File: config.mk
export PLATFORM = asap7
export DESIGN_NAME = reservation_station
export DESIGN_NICKNAME = d
export VERILOG_FILES = /design/src/rtl/reservation_station.sv
export SDC_FILE = /design/constraint.sdc
export NUM_CORES = 2
export LEC_CHECK = 0
export ABC_CLOCK_PERIOD_IN_PS = 637
export BUFFER_PORTS_ARGS = -buffer_cell BUFx4_ASAP7_75t_R
export CORE_MARGIN = 1
export CORE_UTILIZATION = 25
export CORNER = BC
export CTS_CLUSTER_DIAMETER = 50
export DETAILED_ROUTE_END_ITERATION = 8
export PLACE_DENSITY_LB_ADDON = 0.05
export SLEW_MARGIN = 5
export SYNTH_ARGS = -nofsm -noshare
export SYNTH_HDL_FRONTEND = slang
export SYNTH_SLANG_ARGS = --single-unit
File: constraint.sdc
# times in ps, capacitances in fF
create_clock -name clk -period 637 [get_ports clk]
set_clock_uncertainty 10 [all_clocks]
set_input_delay 127.4 -clock clk [delete_from_list [all_inputs] [get_ports clk]]
set_output_delay 127.4 -clock clk [all_outputs]
set_load 1 [all_outputs]
File: src/rtl/reservation_station.sv
// reservation_station: DEPTH-entry station with ALU/memory tag wakeup and a registered ALU issue port.
// Define RS_OLDEST_FIRST_EN for age-based issue selection; otherwise the lowest-index ready entry issues.
module reservation_station #(
  parameter int DEPTH = 4
) (
  input  logic        clk,
  input  logic        rst,
  input  logic        flush,
  input  logic [4:0]  op_in,
  input  logic [31:0] value1_in,
  input  logic [31:0] value2_in,
  input  logic [2:0]  query1_in,
  input  logic [2:0]  query2_in,
  input  logic [31:0] imm_in,
  input  logic [2:0]  target_in,
  input  logic [2:0]  alu_num,
  input  logic [31:0] alu_value,
  input  logic [2:0]  mem_num,
  input  logic [31:0] mem_value,
  input  logic        alu_ready,
  output logic        rs_full,
  output logic [4:0]  alu_op,
  output logic [31:0] alu_a,
  output logic [31:0] alu_b,
  output logic [31:0] alu_imm,
  output logic [2:0]  alu_dest
);
  localparam logic [4:0] OP_NONE = 5'b11111;
  localparam int IDX_W = $clog2(DEPTH);

  typedef struct packed {
    logic [2:0]  tag;
    logic [31:0] val;
  } operand_t;

  // ALU broadcast is checked first so it wins when both buses carry the same tag.
  function automatic operand_t resolve(input operand_t o,
                                       input logic [2:0] an, input logic [31:0] av,
                                       input logic [2:0] mn, input logic [31:0] mv);
    operand_t r;
    r = o;
    if (o.tag != 3'd0 && o.tag == an) begin
      r.tag = 3'd0;
      r.val = av;
    end else if (o.tag != 3'd0 && o.tag == mn) begin
      r.tag = 3'd0;
      r.val = mv;
    end
    return r;
  endfunction

  logic [DEPTH-1:0] valid_q, valid_d, ready;
  logic [4:0]       op_q   [DEPTH];
  logic [4:0]       op_d   [DEPTH];
  operand_t         src1_q [DEPTH];
  operand_t         src1_d [DEPTH];
  operand_t         src2_q [DEPTH];
  operand_t         src2_d [DEPTH];
  logic [31:0]      imm_q  [DEPTH];
  logic [31:0]      imm_d  [DEPTH];
  logic [2:0]       dest_q [DEPTH];
  logic [2:0]       dest_d [DEPTH];
`ifdef RS_OLDEST_FIRST_EN
  logic [2:0]       age_q  [DEPTH];
  logic [2:0]       age_d  [DEPTH];
  logic [2:0]       best_age;
`endif

  logic [4:0]  alu_op_q, alu_op_d;
  logic [31:0] alu_a_q, alu_a_d, alu_b_q, alu_b_d, alu_imm_q, alu_imm_d;
  logic [2:0]  alu_dest_q, alu_dest_d;

  logic             sel_found, free_found, issue, dispatch;
  logic [IDX_W-1:0] sel_idx, free_idx;

  assign rs_full  = &valid_q;
  assign issue    = alu_ready && sel_found;
  assign dispatch = (op_in != OP_NONE) && !rs_full && !flush;

  always_comb begin : select
    ready      = '0;
    sel_found  = 1'b0;
    sel_idx    = '0;
    free_found = 1'b0;
    free_idx   = '0;
`ifdef RS_OLDEST_FIRST_EN
    best_age   = '0;
`endif
    for (int i = 0; i < DEPTH; i++) begin
      ready[i] = valid_q[i] && src1_q[i].tag == 3'd0 && src2_q[i].tag == 3'd0;
`ifdef RS_OLDEST_FIRST_EN
      if (ready[i] && (!sel_found || age_q[i] > best_age)) begin
        sel_found = 1'b1;
        sel_idx   = IDX_W'(i);
        best_age  = age_q[i];
      end
`else
      if (ready[i] && !sel_found) begin
        sel_found = 1'b1;
        sel_idx   = IDX_W'(i);
      end
`endif
      if (!valid_q[i] && !free_found) begin
        free_found = 1'b1;
        free_idx   = IDX_W'(i);
      end
    end
  end

  // Free slot comes from registered valid bits, so an entry issuing this cycle is never refilled.
  always_comb begin : next_state
    valid_d    = valid_q;
    op_d       = op_q;
    src1_d     = src1_q;
    src2_d     = src2_q;
    imm_d      = imm_q;
    dest_d     = dest_q;
`ifdef RS_OLDEST_FIRST_EN
    age_d      = age_q;
`endif
    alu_op_d   = OP_NONE;
    alu_a_d    = '0;
    alu_b_d    = '0;
    alu_imm_d  = '0;
    alu_dest_d = 3'd0;
    if (flush) begin
      valid_d = '0;
    end else begin
      for (int i = 0; i < DEPTH; i++) begin
        if (valid_q[i]) begin
          src1_d[i] = resolve(src1_q[i], alu_num, alu_value, mem_num, mem_value);
          src2_d[i] = resolve(src2_q[i], alu_num, alu_value, mem_num, mem_value);
`ifdef RS_OLDEST_FIRST_EN
          if (!(issue && sel_idx == IDX_W'(i)) && age_q[i] != 3'd7)
            age_d[i] = age_q[i] + 3'd1;
`endif
        end
      end
      if (issue) begin
        valid_d[sel_idx] = 1'b0;
        alu_op_d         = op_q[sel_idx];
        alu_a_d          = src1_q[sel_idx].val;
        alu_b_d          = src2_q[sel_idx].val;
        alu_imm_d        = imm_q[sel_idx];
        alu_dest_d       = dest_q[sel_idx];
      end
      if (dispatch) begin
        valid_d[free_idx] = 1'b1;
        op_d[free_idx]    = op_in;
        src1_d[free_idx]  = resolve({query1_in, value1_in}, alu_num, alu_value, mem_num, mem_value);
        src2_d[free_idx]  = resolve({query2_in, value2_in}, alu_num, alu_value, mem_num, mem_value);
        imm_d[free_idx]   = imm_in;
        dest_d[free_idx]  = target_in;
`ifdef RS_OLDEST_FIRST_EN
        age_d[free_idx]   = 3'd0;
`endif
      end
    end
  end

  always_ff @(posedge clk or negedge rst) begin
    if (!rst) begin
      valid_q    <= '0;
      alu_op_q   <= OP_NONE;
      alu_a_q    <= '0;
      alu_b_q    <= '0;
      alu_imm_q  <= '0;
      alu_dest_q <= 3'd0;
    end else begin
      valid_q    <= valid_d;
      alu_op_q   <= alu_op_d;
      alu_a_q    <= alu_a_d;
      alu_b_q    <= alu_b_d;
      alu_imm_q  <= alu_imm_d;
      alu_dest_q <= alu_dest_d;
    end
  end

  // Payload is only meaningful while its valid bit is set, so it needs no reset.
  always_ff @(posedge clk) begin
    op_q   <= op_d;
    src1_q <= src1_d;
    src2_q <= src2_d;
    imm_q  <= imm_d;
    dest_q <= dest_d;
`ifdef RS_OLDEST_FIRST_EN
    age_q  <= age_d;
`endif
  end

  assign alu_op   = alu_op_q;
  assign alu_a    = alu_a_q;
  assign alu_b    = alu_b_q;
  assign alu_imm  = alu_imm_q;
  assign alu_dest = alu_dest_q;
endmodule

==> flow_metrics.env <==
export IMPL_drt_wl_total_um=22400
export IMPL_slowest_stage="NAND2x2"
export IMPL_ys_top_cells_by_area="DFFHQNx1 25%, DFFASRHQNx1 8.1%, AO21x1 6.5%"
export IMPL_synthXorXnorAreaFrac_pct=2.61
export IMPL_setup_viol=0
export IMPL_fmax_ghz=1.97
export IMPL_seq_area_frac_synth_pct=33.4
export IMPL_die_y_um=47.1
export IMPL_gp_congestion=0.569
export IMPL_route_detailed_drc=0
export IMPL_cts_sinks=548
export IMPL_status="finished clean"
export IMPL_async_reset_ff_share_pct=19.7
export IMPL_crit_required_ps=683
export IMPL_final_common_cell="INVx1"
export IMPL_hpwl_um=13700
export IMPL_avgViaCountPerCell=9.50
export IMPL_grt_pass1_vias=34702
export IMPL_setup_tns_ps=0
export IMPL_rows=166
export IMPL_layout_min_cycle_time_ps=507
export IMPL_synth_cells=3854
export IMPL_cp_arrival_ps=553
export IMPL_drt_wirelength_per_cell_um=5.17
export IMPL_drt_m2_wl_um=9160
export IMPL_postSynthAreaPerCell_sq_um=0.132
export IMPL_cp_cell_sequence="NAND3x2 -> OR3x4 -> NAND2x2 -> BUFx3 -> AND4x1 -> OA31x2"
export IMPL_slowest_delay_ps=114
export IMPL_period_share_pct=79.6
export IMPL_n_antenna_cell=0
export IMPL_final_core_util_pct=26.9
export IMPL_reg2reg_depth=6
export IMPL_max_vdd_ir_drop_v=0.00310
export IMPL_yosys_area_share_simple_pct=18.7
export IMPL_slew_violations=0
export IMPL_cts_buffers=37
export IMPL_firstDrtPassIters=4
export IMPL_cts_buffer_depth=3
export IMPL_final_layout_size_suffix_gt1_share_pct=33.9
export IMPL_final_cell_mix="462 x INVx1, 440 x DFFHQNx1, 379 x AO21x1, 288 x BUFx4, 226 x AND2x2"
export IMPL_synth_compound_area_share_pct=33.2
export IMPL_synthAdderAreaFrac_pct=0
export IMPL_cts_tree="done"
export IMPL_start_util_pct=25.2
export IMPL_synth_top_area_share_pct=25.3
export IMPL_synth_top_flop_cell="DFFHQNx1"
export IMPL_hold_buffers=0
export IMPL_grt_max_degree=84
export IMPL_crit_fanout=67
export IMPL_die_w_um=47.1
export IMPL_dr_wl_m3_um=10900
export IMPL_port_buffers=288
export IMPL_syn_to_final_growth_pct=6.74
export IMPL_powerDensity_mw_per_mm2=11700
export IMPL_holdPathStages=1
export IMPL_slew_limit_headroom_pct=25.0
export IMPL_path_class="reg2reg"
export IMPL_synth_area_sq_um=507
export IMPL_synth_distinct_cells=51
export IMPL_nFillCells=9041
export IMPL_cts_setup_buffers=0
export IMPL_hold_violations=0
export IMPL_tightest_slew_ps=240
export IMPL_die_area_sq_mm=0.00221
export IMPL_ioPinCount=289
export IMPL_synth_seq_cells=548
export IMPL_yosysWarnings=1
export IMPL_drtAntennaViolNets=0
export IMPL_m4WireLength_um=1780
export IMPL_synth_top_area_cell="DFFHQNx1"
export IMPL_cts_clk_slew_worst_paths_ps=13
export IMPL_drt_iter0_drc=958
export IMPL_grt_use_total_pct=11.6
export IMPL_synth_comb_area_leader="compound AO/OA/AOI/OAI gates"
export IMPL_gr_total_overflow=0
export IMPL_core_area_sq_mm=0.00202
export IMPL_rsz0062_at_grt="false"
export IMPL_critPathLaunchType="flop"
export IMPL_drv_cap=0
export IMPL_clock_latency_ps=74
export IMPL_vias=41162
export IMPL_cts_htree_levels=2
export IMPL_p_leak_nw=320
export IMPL_min_path_type="reg2reg"
export IMPL_final_nets=4071
export IMPL_grt_pass1_wl_um=29100
export IMPL_post_cts_resized=0
export IMPL_end_kind="flop"
export IMPL_clock_tree_root_cell="BUFx16f"
## where the power goes
part / internal (mW) / switching [mW] / total [mW]
Clock: 0.872 / 0.564 / 1.44
Sequential: 2.04 / 0.295 / 2.34
Combinational: 1.21 / 1.38 / 2.59
## final timing paths
kind                                   from         end  slack (ps)
worst max-delay path            src1_q[138]   alu_b[12]         130
worst min-delay path             src2_q[17]  src2_q[17]          29
worst max register to register  src1_q[138]   alu_b[12]         130
worst min register to register   src2_q[17]  src2_q[17]          29
max in group asynchronous               rst   alu_op[0]         419
min in group asynchronous               rst   alu_a[12]          56
## state kept, by name, summed over array words and instances, names as in the netlist
| name | cells |
|---|---|
| src1_q | 140 |
| alu_a | 32 |
| alu_op | 5 |
| imm_q | 128 |
| src2_q | 140 |
| alu_dest | 3 |
| valid_q | 4 |
| op_q | 20 |
| alu_imm | 32 |
| alu_b | 32 |
| dest_q | 12 |
## layer usage
layer	part of all wire (%)	track usage [%]	vias up
M7	0	0	-
M5	2.3	1.75	0
M1	-	-	13973
M2	41	26.6	24467
M6	0	0	0
M3	49	24.2	2394
M4	8.0	3.43	328
## final cells by class
| cell class | instances | area (sq um) | share of cell area, % |
|---|---|---|---|
| Clock buffer | 53 | 18.4 | 3.40 |
| Clock inverter | 14 | 1.30 | 0.240 |
| Inverter | 462 | 20.2 | 3.73 |
| Multi-Input combinational cell | 2356 | 277 | 51.2 |
| Sequential cell | 548 | 169 | 31.2 |
| Tap cell | 416 | 12.1 | 2.24 |
| Tie cell | 108 | 4.72 | 0.872 |
| Timing Repair Buffer | 374 | 38.5 | 7.11 |
## per-stage QoR
stage	hold WS (ps)	cell area [sq um]	total power, mW	worst slack, ps	instances
3_5_place_dp	28.8	522	4.93	156	4264
6_report	29.1	542	6.36	130	4331
3_3_place_gp	28.9	522	4.94	157	4263
4_1_cts	29.4	542	6.35	167	4331
2_1_floorplan	27.6	512	4.51	307	3961
5_1_grt	31.8	542	6.53	119	4331
## cell usage after synthesis (31+ instances only)
cell         number
AO222x2          31
INVx1           462
BUFx2           390
AO211x2          31
AO32x1           41
AO21x1          379
AND3x1          179
BUFx3            34
OA211x2         219
AND2x2          226
BUFx6f           35
XOR2x2           41
AOI211x1        102
OA222x2          50
NOR2x1           58
OA31x2           99
OR3x1           121
AO221x1         136
XNOR2x2          36
AND4x1          110
NAND2x1          97
AND5x1          131
DFFASRHQNx1     108
OA21x2           95
DFFHQNx1        440
## critical path: cells and delay by family, from the launching register on
kind | cells | cell delay [ps]
AOI/OAI and AO/OA | 1 | 19
buffers and inverters | 1 | 48
DFF | 1 | 65
and+or+nand+nor | 4 | 261
## kinds of logic (layout without fill, tap and decap cells)
| kind of cell | count (synthesis) | count (layout) |
|---|---|---|
| XOR/XNOR | 82 | 82 |
| flip-flops | 548 | 548 |
| buffers and inverters | 949 | 903 |
| AND/OR/NAND/NOR | 997 | 997 |
| other | 1 | 108 |
| AO/OA/AOI/OAI | 1277 | 1277 |
(Power assumes the default switching activity.)
